===== config.mk =====
export PLATFORM = asap7
export DESIGN_NAME = adder_accumulator_flat
export DESIGN_NICKNAME = d
export VERILOG_FILES = /design/src/rtl/adder_accumulator_if.sv /design/src/rtl/adder_accumulator.sv /design/src/flat_wrapper.sv
export SDC_FILE = /design/constraint.sdc
export NUM_CORES = 1
export LEC_CHECK = 0
export BUFFER_PORTS_ARGS = -buffer_cell BUFx2_ASAP7_75t_R
export CORE_MARGIN = 1.5
export CORE_UTILIZATION = 40
export CORNER = BC
export CTS_BUF_LIST = BUFx4_ASAP7_75t_R BUFx8_ASAP7_75t_R
export CTS_CLUSTER_DIAMETER = 10
export CTS_CLUSTER_SIZE = 40
export DETAILED_ROUTE_END_ITERATION = 16
export PLACE_DENSITY = 0.73
export SLEW_MARGIN = 40
export SYNTH_ARGS = -nofsm -noshare
export SYNTH_HDL_FRONTEND = slang
export SYNTH_SLANG_ARGS = --single-unit

===== constraint.sdc =====
# times in ps, capacitances in fF
create_clock -name clk -period 500 [get_ports clk]
set_input_delay 50 -clock clk [delete_from_list [all_inputs] [get_ports clk]]
set_output_delay 50 -clock clk [all_outputs]
set_load 1 [all_outputs]

===== src/rtl/adder_accumulator_if.sv =====
// Handshake bundle between the nbits_adder result source, adder_accumulator and its consumer.
// master = environment (drives samples, accepts totals); slave = adder_accumulator.
interface adder_accumulator_if #(
  parameter int WIDTH     = 8,
  parameter int ACC_WIDTH = 16,
  parameter int CNT_WIDTH = 3
);
  logic                 in_clear;
  logic                 in_valid;
  logic                 in_ready;
  logic [WIDTH-1:0]     in_sum;
  logic                 in_carry;
  logic                 out_valid;
  logic                 out_ready;
  logic [ACC_WIDTH-1:0] out_acc;
  logic                 out_overflow;
  logic [CNT_WIDTH-1:0] out_count;

  modport master (
    output in_clear, in_valid, in_sum, in_carry, out_ready,
    input  in_ready, out_valid, out_acc, out_overflow, out_count
  );

  modport slave (
    input  in_clear, in_valid, in_sum, in_carry, out_ready,
    output in_ready, out_valid, out_acc, out_overflow, out_count
  );
endinterface


===== src/rtl/adder_accumulator.sv =====
// Accumulates BURST_LEN {carry,sum} samples and holds the total on a valid/ready output.
// Define ADDER_ACCUM_SATURATE_EN to clamp the total at all-ones instead of wrapping.
module adder_accumulator #(
  parameter int WIDTH     = 8,
  parameter int BURST_LEN = 4,
  parameter int ACC_WIDTH = 16
) (
  input  logic                 clk,
  input  logic                 rst_n,
  adder_accumulator_if.slave   bus
);
  localparam int CNT_WIDTH = $clog2(BURST_LEN + 1);

  typedef enum logic {ACCUM, HOLD} state_t;

  state_t                 state_q, state_d;
  logic [ACC_WIDTH-1:0]   acc_q, acc_d;
  logic [CNT_WIDTH-1:0]   cnt_q, cnt_d;
  logic                   ovf_q, ovf_d;
  logic                   in_ready_q, in_ready_d;
  logic                   out_valid_q, out_valid_d;
  logic [ACC_WIDTH:0]     sample;
  logic [ACC_WIDTH:0]     sum_full;
  logic                   accept;

  // Bit ACC_WIDTH of the untruncated sum marks an overflowing add.
  function automatic logic [ACC_WIDTH-1:0] acc_limit(input logic [ACC_WIDTH:0] s);
`ifdef ADDER_ACCUM_SATURATE_EN
    acc_limit = s[ACC_WIDTH] ? {ACC_WIDTH{1'b1}} : s[ACC_WIDTH-1:0];
`else
    acc_limit = s[ACC_WIDTH-1:0];
`endif
  endfunction

  assign sample   = {{(ACC_WIDTH - WIDTH){1'b0}}, bus.in_carry, bus.in_sum};
  assign sum_full = {1'b0, acc_q} + sample;
  assign accept   = bus.in_valid && in_ready_q;

  always_comb begin
    state_d     = state_q;
    acc_d       = acc_q;
    cnt_d       = cnt_q;
    ovf_d       = ovf_q;
    in_ready_d  = in_ready_q;
    out_valid_d = out_valid_q;
    if (bus.in_clear) begin
      state_d     = ACCUM;
      acc_d       = '0;
      cnt_d       = '0;
      ovf_d       = 1'b0;
      in_ready_d  = 1'b1;
      out_valid_d = 1'b0;
    end else begin
      case (state_q)
        ACCUM: begin
          if (accept) begin
            acc_d = acc_limit(sum_full);
            ovf_d = ovf_q | sum_full[ACC_WIDTH];
            cnt_d = cnt_q + CNT_WIDTH'(1);
            if (cnt_q == CNT_WIDTH'(BURST_LEN - 1)) begin
              state_d     = HOLD;
              in_ready_d  = 1'b0;
              out_valid_d = 1'b1;
            end
          end
        end
        HOLD: begin
          // Restart only after the consumer takes the total; input stays stalled meanwhile.
          if (bus.out_ready) begin
            state_d     = ACCUM;
            acc_d       = '0;
            cnt_d       = '0;
            ovf_d       = 1'b0;
            in_ready_d  = 1'b1;
            out_valid_d = 1'b0;
          end
        end
        default: state_d = ACCUM;
      endcase
    end
  end

  always_ff @(posedge clk) begin
    if (!rst_n) begin
      state_q     <= ACCUM;
      acc_q       <= '0;
      cnt_q       <= '0;
      ovf_q       <= 1'b0;
      in_ready_q  <= 1'b1;
      out_valid_q <= 1'b0;
    end else begin
      state_q     <= state_d;
      acc_q       <= acc_d;
      cnt_q       <= cnt_d;
      ovf_q       <= ovf_d;
      in_ready_q  <= in_ready_d;
      out_valid_q <= out_valid_d;
    end
  end

  assign bus.in_ready     = in_ready_q;
  assign bus.out_valid    = out_valid_q;
  assign bus.out_acc      = acc_q;
  assign bus.out_overflow = ovf_q;
  assign bus.out_count    = cnt_q;
endmodule


===== src/flat_wrapper.sv =====
// flat-port wrapper written by rule: the top's interface ports become plain ports
module adder_accumulator_flat 
#(
  parameter int WIDTH     = 8,
  parameter int BURST_LEN = 4,
  parameter int ACC_WIDTH = 16
)
  (clk, rst_n, bus_in_clear, bus_in_valid, bus_in_sum, bus_in_carry, bus_out_ready, bus_in_ready, bus_out_valid, bus_out_acc, bus_out_overflow, bus_out_count);
  adder_accumulator_if #(.WIDTH(WIDTH), .ACC_WIDTH(ACC_WIDTH), .CNT_WIDTH(3)) bus_i ();
  input  logic clk;
  input  logic rst_n;
  input wire logic [$bits(bus_i.in_clear)-1:0] bus_in_clear;
  input wire logic [$bits(bus_i.in_valid)-1:0] bus_in_valid;
  input wire logic [$bits(bus_i.in_sum)-1:0] bus_in_sum;
  input wire logic [$bits(bus_i.in_carry)-1:0] bus_in_carry;
  input wire logic [$bits(bus_i.out_ready)-1:0] bus_out_ready;
  output wire logic [$bits(bus_i.in_ready)-1:0] bus_in_ready;
  output wire logic [$bits(bus_i.out_valid)-1:0] bus_out_valid;
  output wire logic [$bits(bus_i.out_acc)-1:0] bus_out_acc;
  output wire logic [$bits(bus_i.out_overflow)-1:0] bus_out_overflow;
  output wire logic [$bits(bus_i.out_count)-1:0] bus_out_count;
  assign bus_i.in_clear = bus_in_clear;
  assign bus_i.in_valid = bus_in_valid;
  assign bus_i.in_sum = bus_in_sum;
  assign bus_i.in_carry = bus_in_carry;
  assign bus_i.out_ready = bus_out_ready;
  assign bus_in_ready = bus_i.in_ready;
  assign bus_out_valid = bus_i.out_valid;
  assign bus_out_acc = bus_i.out_acc;
  assign bus_out_overflow = bus_i.out_overflow;
  assign bus_out_count = bus_i.out_count;
  adder_accumulator #(.WIDTH(WIDTH), .BURST_LEN(BURST_LEN), .ACC_WIDTH(ACC_WIDTH)) u_core (.clk(clk), .rst_n(rst_n), .bus(bus_i));
endmodule

==> results.cfg, run 1 <==
[status]
outcome = completed

[min_path]
hold_start = bus_in_sum[0]
hold_end = u_core.bus.out_acc[0]
holdCritPathClass = primary input to flop
worstHoldPathCells = 3

[logic_synthesis]
yosys.area.top_type = DFFHQNx1
synthArstFlopShare = 0
ys_types = 35
synth-seq-cells = 23
ys_seq_area_frac = 0.287
ys.flop_type = DFFHQNx1
synth_nets = 206
netlist_instances = 191
syn_area_um2 = 23.3
netlist.area_leader.share = 0.287
syn_area_per_cell_um2 = 0.122
synth_warnings = 1
synthTopCellsByArea = DFFHQNx1, XNOR2x2, AND2x2

[cts]
cts_resized = 0
cts_hold_buffers = 0
clockBufferDepth = 2
htreeDepth = 1
clkSlewWorstSetupHoldPaths_ps = 20
cts_setup_buffers = 0
tritoncts.num_buffers = 3
cts_tree = built
clock-sinks = 23
cts-root-buf = BUFx4
clk_latency_ps = 40

[timing]
min_period_ps = 239
relSlewSlack = 0.764
drv_slew = 0
finalClockSkew_ps = 2.87
rsz0062_at_grt = false
tns_ps = 0
finalCritPeriodShare = 0.479
worst_slack_ps = 261
max_freq_mhz = 4180
setup_viol = 0
finalHoldViolCount = 0
max_slew.worst_pin.slew_ps = 75.6

[final_layout]
drive_gt1_frac = 0.436
fill_cells = 299
fin_area_um2 = 27.7
multiInputGateArea_um2 = 14.8
syn_to_final_growth_pct = 18.5
antenna_cells = 0
fin_nets = 243
seq_area_um2 = 6.71

[global_route]
grt_max_degree = 15
first_global_vias = 1641
grt_overflow = 0
grt_usage = 0.0490
grt_pass1_wl_um = 727

[detailed_routing]
dr.pass1.iters = 2
wirelength_m2_um = 168
vias = 1791
wirelength_um = 448
remaining_drc_errors = 0
ant_nets = 0
routedWlPerCell_um = 1.59
via_per_inst = 6.37
drt-initial-drc-count = 10
m4WireLength_um = 55
m3WireLength_um = 211

[setup_path]
cp_slowest_cell = DFFHQNx1
end_kind = flop
worstReg2RegStart = u_core.bus.out_acc[0]
required_ps = 533
arrival_ps = 273
crit_path_max_fanout = 4
rr_endpoint = u_core.bus.out_acc[14]
slowest_delay_ps = 44
r2r_setup_slack_ps = 261
r2r_cells = 10
path_buf_inv = 2
critPathLaunchType = flop
critPathTopFamily = simple AND/OR/NAND/NOR gates
cp_cell_sequence = INVx1 -> AND2x2 -> FAx1 -> INVx1 -> MAJx2 -> AO211x2 -> AND4x2 -> OA211x2 -> XNOR2x1 -> AND2x2
crit_type = flop to flop

[die]
core_area_um2 = 55.5
initial_core_util = 0.421
die_x_um = 10.6
boundaryPins = 36
rows = 27
die_y_um = 10.6
fp.dieArea_um2 = 113

[power_and_ir_drop]
powerDensity_nw_per_um2 = 5330
peakVddDrop_uv = 2250
p_leak_nw = 18.3

[placement]
routabilityCongestion = 0.532
port_buffers = 35
preCtsSetupSlack_ps = 250
dpl_cell_area_um2 = 27.3
place_hpwl_um = 357

[job]
max-cap-violations = 0
==> cell usage in the layout (no fill, tap or decap), types with 2 or more instances in the layout <==
cell,count
INVx2,7
DFFHQNx1,23
BUFx4,4
OR5x1,2
AO32x1,7
XNOR2x2,12
AOI21x1,4
AO21x1,13
AND3x1,11
OA21x2,2
BUFx2,35
OAI21x1,5
OR4x1,2
OA211x2,7
OR3x1,8
NAND2x1,8
INVx1,28
XNOR2x1,5
AO31x2,2
NOR2x1,7
AND2x2,17
MAJx2,4
==> per-layer routing <==
layer | up-vias | GRT usage | share of wire
M6 | 0 | 0 | 0
M5 | 0 | 0.0107 | 0.029
M7 | - | 0 | 0
M1 | 710 | - | -
M3 | 113 | 0.0977 | 0.47
M2 | 953 | 0.104 | 0.38
M4 | 15 | 0.0251 | 0.12
==> cells in the mapped netlist, types with 3 or more instances <==
master and instances:
NAND2x1 8, OA211x2 7, NOR2x1 7, AOI21x1 4, OAI21x1 5, BUFx2 3
AND3x1 11, XNOR2x1 5, AO32x1 7, AND2x2 17, OR3x1 8, XNOR2x2 12
AO21x1 13, INVx2 7, INVx1 28, MAJx2 4, DFFHQNx1 23
==> sequential cells by signal (all words and copies together), names as in the netlist <==
name	count
u_core.bus.out_acc	16
u_core.bus.out_overflow	1
u_core.state_q	1
u_core.bus.out_count	3
u_core.bus.in_ready	1
u_core.bus.out_valid	1
==> through the flow <==
stage          std cells  utilization  power [W]  hold WS [ps]
2_1_floorplan        191            -   0.000102          36.2
3_3_place_gp         277        0.491   0.000109          37.3
3_5_place_dp         277        0.491   0.000109          37.2
4_1_cts              281        0.498   0.000148          35.5
5_1_grt              281        0.498   0.000151          35.4
6_report             281        0.498   0.000147          34.7
==> area by class of cell <==
class                      instances  share of cell area
multi-input combinational        130               0.535
tap                               54              0.0569
timing repair buffer              35              0.0923
inverter                          35              0.0590
sequential                        23               0.242
clock buffer                       4              0.0148
==> worst max path at each step <==
| stage | from | to | depth (start not counted) |
|---|---|---|---|
| final | u_core.bus.out_acc[0] | u_core.bus.out_acc[14] | 10 |
| after global routing | u_core.bus.out_acc[0] | u_core.bus.out_acc[12] | 10 |
| after CTS | u_core.bus.out_acc[0] | u_core.bus.out_acc[14] | 10 |
| after detailed placement | bus_in_sum[0] | u_core.bus.out_acc[14] | 10 |
| after global placement | bus_in_sum[0] | u_core.bus.out_acc[14] | 10 |
| after floorplan | u_core.bus.out_acc[0] | u_core.bus.out_acc[14] | 10 |
==> power by group <==
part / total, W / switching [W] / internal [W] / leakage [nW]
Sequential: 0.0000725 / 0.00000169 / 0.0000708 / 3.74
Combinational: 0.0000339 / 0.0000165 / 0.0000173 / 14.3
Clock: 0.0000411 / 0.0000219 / 0.0000192 / 0.304
Total: 0.000147 / 0.0000401 / 0.000107 / 18.3
==> cells by family (layout without fill, tap and decap cells) <==
group	after synthesis	in the layout	share of synthesized area
AND/OR/NAND/NOR	62	62	0.244
adder cells (fa/ha/maj)	5	5	0.0312
buffers and inverters	38	74	0.0793
XOR/XNOR	18	18	0.127
AO/OA/AOI/OAI	45	45	0.231
flip-flops	23	23	0.287
==> worst reg2reg max path: stages (launching register included) <==
cell and delay (ps):
DFFHQNx1 44, INVx1 14, AND2x2 18, FAx1 17, INVx1 10, MAJx2 20
AO211x2 25, AND4x2 30, OA211x2 23, XNOR2x1 15, AND2x2 16
Power figures use the tool's default switching activity.
==> run 2, diff against run 1 <==
--- a/config.mk
+++ b/config.mk
@@ -13,7 +13,7 @@
 export CTS_CLUSTER_DIAMETER = 10
 export CTS_CLUSTER_SIZE = 40
 export DETAILED_ROUTE_END_ITERATION = 16
-export PLACE_DENSITY = 0.73
+export PLACE_DENSITY = 0.76
 export SLEW_MARGIN = 40
 export SYNTH_ARGS = -nofsm -noshare
 export SYNTH_HDL_FRONTEND = slang
==> constraint.sdc (replaced) <==
# times in ps, capacitances in fF
create_clock -name clk -period 220 [get_ports clk]
set_input_delay 22 -clock clk [delete_from_list [all_inputs] [get_ports clk]]
set_output_delay 22 -clock clk [all_outputs]
set_load 1 [all_outputs]
==> run 2 against run 1 <==
The flow now finishes with violations (negative setup slack). Cell area is 3.0% higher. Register-to-register slack worse by 270 ps. Clock power is 120% higher. Global-route usage is 0.15 points higher. Sequential cell count stayed put. Sequential share of layout area is 0.71 points lower. Via count is 0.78% lower. Non-clock buffer count is 9 higher. Total power is 130% higher. Count of clock-buffer cells in the layout is 1 lower. Utilization is 1.5 points higher. Critical path type unchanged.
==> results.cfg, run 2 (synthesis results as in run 1) <==
[status]
outcome = finished, violations left
failed_checks = negative setup slack

[power_and_ir_drop]
netSwitchingPower_w = 0.0000973
internal_power_w = 0.000239
p_comb_frac = 0.245
peakVddDrop_uv = 3650
powerDensity_nw_per_um2 = 11800
p_leak_nw = 19.3
p_clk_frac = 0.267
switching_share = 0.289
pwr-share-seq = 0.488

[timing]
drv_slew = 0
finalHoldViolCount = 0
setup_viol = 4
max_slew.worst_pin.slew_ps = 39.9
min_period_ps = 229
max_freq_mhz = 4370
finalClockSkew_ps = 2.93
tns_ps = -28.8
hold_ws_ps = 7.16
finalCritPeriodShare = 1.04
rsz0062_at_grt = true
relSlewSlack = 0.875
worst_slack_ps = -9.00

[global_route]
grt_usage = 0.0505
grt_max_degree = 15
grt_pass1_wl_um = 756
grt_overflow = 0
first_global_vias = 1665

[setup_path]
r2r_cells = 10
cp-endpoint = u_core.bus.out_acc[14]
slowest_delay_ps = 44
r2r_setup_slack_ps = -9
arrival_ps = 262
crit_type = flop to flop
end_kind = flop
rr_endpoint = u_core.bus.out_acc[14]
worstReg2RegStart = u_core.bus.out_acc[0]
cp_slowest_cell = DFFHQNx1
cp-startpoint = u_core.bus.out_acc[0]
required_ps = 253
critPathLaunchType = flop
cp_cell_sequence = INVx1 -> AND2x2 -> FAx1 -> INVx1 -> MAJx2 -> AO211x2 -> AND4x2 -> OA211x2 -> XNOR2x1 -> AND2x2
crit_path_max_fanout = 4

[final_layout]
fin_nets = 252
largest_reg_flops = 16
final_common_cell = BUFx2
fin_util = 0.513
syn_to_final_growth_pct = 22.0
final_cell_mix = BUFx2, INVx1, DFFHQNx1
antenna_cells = 0
fill_cells = 319
stdcell_count = 290
drive_gt1_frac = 0.462

[detailed_routing]
dr.pass1.iters = 3
routedWlPerCell_um = 1.56
ant_nets = 0
via_per_inst = 6.13
remaining_drc_errors = 0
drt-initial-drc-count = 31
wirelength_um = 453
vias = 1777

[cts]
tritoncts.num_buffers = 3
clk_latency_ps = 41
clkSlewWorstSetupHoldPaths_ps = 20
clock-sinks = 23
htreeDepth = 1
cts-root-buf = BUFx4
cts_tree = built
clockBufferDepth = 2
cts_hold_buffers = 0

[die]
rows = 27
die_y_um = 10.6
boundaryPins = 36
core_area_um2 = 55.5
initial_core_util = 0.421
die_x_um = 10.6
fp.dieArea_um2 = 113

[placement]
routabilityCongestion = 0.512
preCtsSetupSlack_ps = -12.7
port_buffers = 35
place_hpwl_um = 372
placed_cells = 284

[min_path]
holdCritPathClass = primary input to flop
worstHoldPathCells = 3

[job]
max-cap-violations = 0
-- run 2: cell types whose count changed in the layout (fill, tap and decap cells not counted) --
cell,change
NAND2x2,+1
BUFx3,+9
BUFx4,-1
INVx4,+1
NAND2x1,-1
-- run 2: stage by stage --
step	total power (W)	instance area (µm²)
4_1_cts	0.000339	28.5
3_5_place_dp	0.000252	27.9
5_1_grt	0.000347	28.5
2_1_floorplan	0.000231	23.3
3_3_place_gp	0.000251	27.9
6_report	0.000337	28.5
-- run 2: timing repair --
item / in CTS / in global routing
pin swaps: 5 / 5
setup buffers: 2 / 0
resized for setup: 1 / 0
endpoints found under the setup margin: 5 / 6
-- run 2: final cells by class --
cell class	count	area, µm²	share of cell area
Clock buffer	3	0.306	0.0107
Clock inverter	1	0.0875	0.00307
Inverter	35	1.63	0.0573
Multi-Input combinational cell	130	14.8	0.521
Sequential cell	23	6.71	0.235
Tap cell	54	1.57	0.0553
Timing Repair Buffer	44	3.34	0.117
-- run 2: worst min path at each step --
stage | start | endpoint
after global routing | bus_in_sum[0] | u_core.bus.out_acc[0]
final | bus_in_sum[0] | u_core.bus.out_acc[0]
after CTS | bus_in_sum[0] | u_core.bus.out_acc[0]
after detailed placement | u_core.bus.in_ready | u_core.bus.in_ready
after floorplan | bus_out_ready | u_core.bus.out_acc[11]
after global placement | u_core.bus.in_ready | u_core.bus.in_ready
-- run 2: power by group through the flow --
stage               combinational (W)  clock (W)  sequential, W
floorplan                   0.0000606          0       0.000171
global placement            0.0000807          0       0.000170
detailed placement          0.0000810          0       0.000171
CTS                         0.0000826  0.0000926       0.000164
global route                0.0000861  0.0000964       0.000164
finish                      0.0000825  0.0000901       0.000164
-- run 2: critical path, delay by kind of cell (launching register included) --
| kind | cells | cell delay (ps) |
|---|---|---|
| buf+inv | 2 | 21 |
| flops | 1 | 44 |
| fa+ha+maj | 2 | 35 |
| simple gates | 3 | 62 |
| xor+xnor | 1 | 15 |
| compound gates | 2 | 44 |
-- run 2: per-layer routing --
layer | share of wire | global-route usage | wire length [µm]
M2 | 0.41 | 0.116 | 184
M3 | 0.45 | 0.0947 | 206
M4 | 0.11 | 0.0272 | 52
M5 | 0.020 | 0.00778 | 9
M6 | 0 | 0 | 0
M7 | 0 | 0 | 0
==> run 3, diff against run 2 <==
--- a/config.mk
+++ b/config.mk
@@ -14,6 +14,7 @@
 export CTS_CLUSTER_SIZE = 40
 export DETAILED_ROUTE_END_ITERATION = 16
 export PLACE_DENSITY = 0.76
+export RECOVER_POWER = 50
 export SLEW_MARGIN = 40
 export SYNTH_ARGS = -nofsm -noshare
 export SYNTH_HDL_FRONTEND = slang
==> run 3 against run 2 <==
The run still ends with negative setup slack unresolved. First-iteration DRC count unchanged. Non-clock buffer count stayed put. Cell count is the same. Count of clock-buffer cells in the layout unchanged. Via count unchanged. Largest power group unchanged. Highest routed layer unchanged.
==> results.cfg, run 3 (synthesis results as in run 1) <==
[die]
initial_core_util = 0.421
die_y_um = 10.6
fp.dieArea_um2 = 113
die_x_um = 10.6
core_area_um2 = 55.5
rows = 27
boundaryPins = 36

[timing]
drv_slew = 0
worst_slack_ps = -9.00
min_period_ps = 229
max_slew.worst_pin.slew_ps = 39.9
max_freq_mhz = 4370
setup_viol = 4
finalClockSkew_ps = 2.93
rsz0062_at_grt = true
tns_ps = -28.8
finalCritPeriodShare = 1.04
finalHoldViolCount = 0
relSlewSlack = 0.875

[global_route]
use_m3 = 0.0947
first_global_vias = 1665
grt_usage = 0.0505
grt_max_degree = 15
use_m2 = 0.116
busiest_layer = M2
use_m4 = 0.0272
grt_pass1_wl_um = 756
grt_overflow = 0

[setup_path]
cp-startpoint = u_core.bus.out_acc[0]
end_kind = flop
crit_type = flop to flop
worstReg2RegStart = u_core.bus.out_acc[0]
required_ps = 253
critPathLaunchType = flop
crit_path_max_fanout = 4
arrival_ps = 262

[placement]
dpl_cell_area_um2 = 27.9
routabilityCongestion = 0.512
place_hpwl_um = 372
placed_cells = 284
port_buffers = 35

[power_and_ir_drop]
peakVddDrop_uv = 3650
p_leak_nw = 19.2
powerDensity_nw_per_um2 = 11800
total_power_w = 0.000336

[final_layout]
drive_gt1_frac = 0.436
antenna_cells = 0
syn_to_final_growth_pct = 21.7
final_common_cell = BUFx2
stdcell_count = 290
fin_area_um2 = 28.4
largest_reg_flops = 16
fin_util = 0.512
final_cell_mix = BUFx2, INVx1, DFFHQNx1
fin_nets = 252

[detailed_routing]
vias = 1777
routedWlPerCell_um = 1.56
drt-initial-drc-count = 31
wirelength_um = 453
via_per_inst = 6.13
ant_nets = 0
remaining_drc_errors = 0
dr.pass1.iters = 3

[min_path]
holdCritPathClass = primary input to flop
hold_start = bus_in_sum[0]

[cts]
cts_hold_buffers = 0
clk_latency_ps = 41
clockBufferDepth = 2
tritoncts.num_buffers = 3
cts-root-buf = BUFx4
clkSlewWorstSetupHoldPaths_ps = 20
clock-sinks = 23
cts_tree = built
htreeDepth = 1

[status]
outcome = finished, violations left
failed_checks = negative setup slack

[job]
max-cap-violations = 0
==> run 3: cell type report <==
cell class	count	area [µm²]
Fill cell	319	27.1
Timing Repair Buffer	44	3.34
Clock inverter	1	0.0875
Sequential cell	23	6.71
Inverter	35	1.55
Multi-Input combinational cell	130	14.8
Tap cell	54	1.57
Clock buffer	3	0.306
==> run 3: metrics by stage <==
step,hold slack [ps],setup WS [ps]
2_1_floorplan,34.8,-14.6
3_3_place_gp,37.1,-9.54
3_5_place_dp,37.4,-12.7
4_1_cts,6.00,-8.20
5_1_grt,6.57,-14.8
6_report,7.16,-9.00
==> run 3: worst paths after layout <==
check	endpoint	slack, ps	cells past startpoint
setup / recovery	u_core.bus.out_acc[14]	-9	10
hold / removal	u_core.bus.out_acc[0]	7	3
setup reg to reg	u_core.bus.out_acc[14]	-9	10
hold reg to reg	u_core.bus.in_ready	36	1
==> run 3: metal layers <==
layer  share of wire  up-vias  routed length, µm
M6                 0        0                  0
M1                 -      731                  -
M5             0.020        0                  9
M7                 0        -                  0
M3              0.45       83                206
M4              0.11       12                 52
M2              0.41      951                184
==> run 3: what timing repair did <==
item / CTS / global route
setup buffers: 2 / 0
endpoints found under the setup margin: 5 / 6
gates resized for setup: 1 / 0
pin swaps: 5 / 5
==> run 3: power breakdown <==
part / internal [W] / switching, W / total (W)
clock network: 0.0000359 / 0.0000542 / 0.0000901
logic: 0.0000428 / 0.0000396 / 0.0000824
registers: 0.000161 / 0.00000318 / 0.000164
==> run 3: critical path, stage by stage, from the launching register on <==
cell,delay [ps]
DFFHQNx1,44
INVx1,12
AND2x2,17
FAx1,16
INVx1,9
MAJx2,19
AO211x2,22
AND4x2,28
OA211x2,22
XNOR2x1,15
AND2x2,17
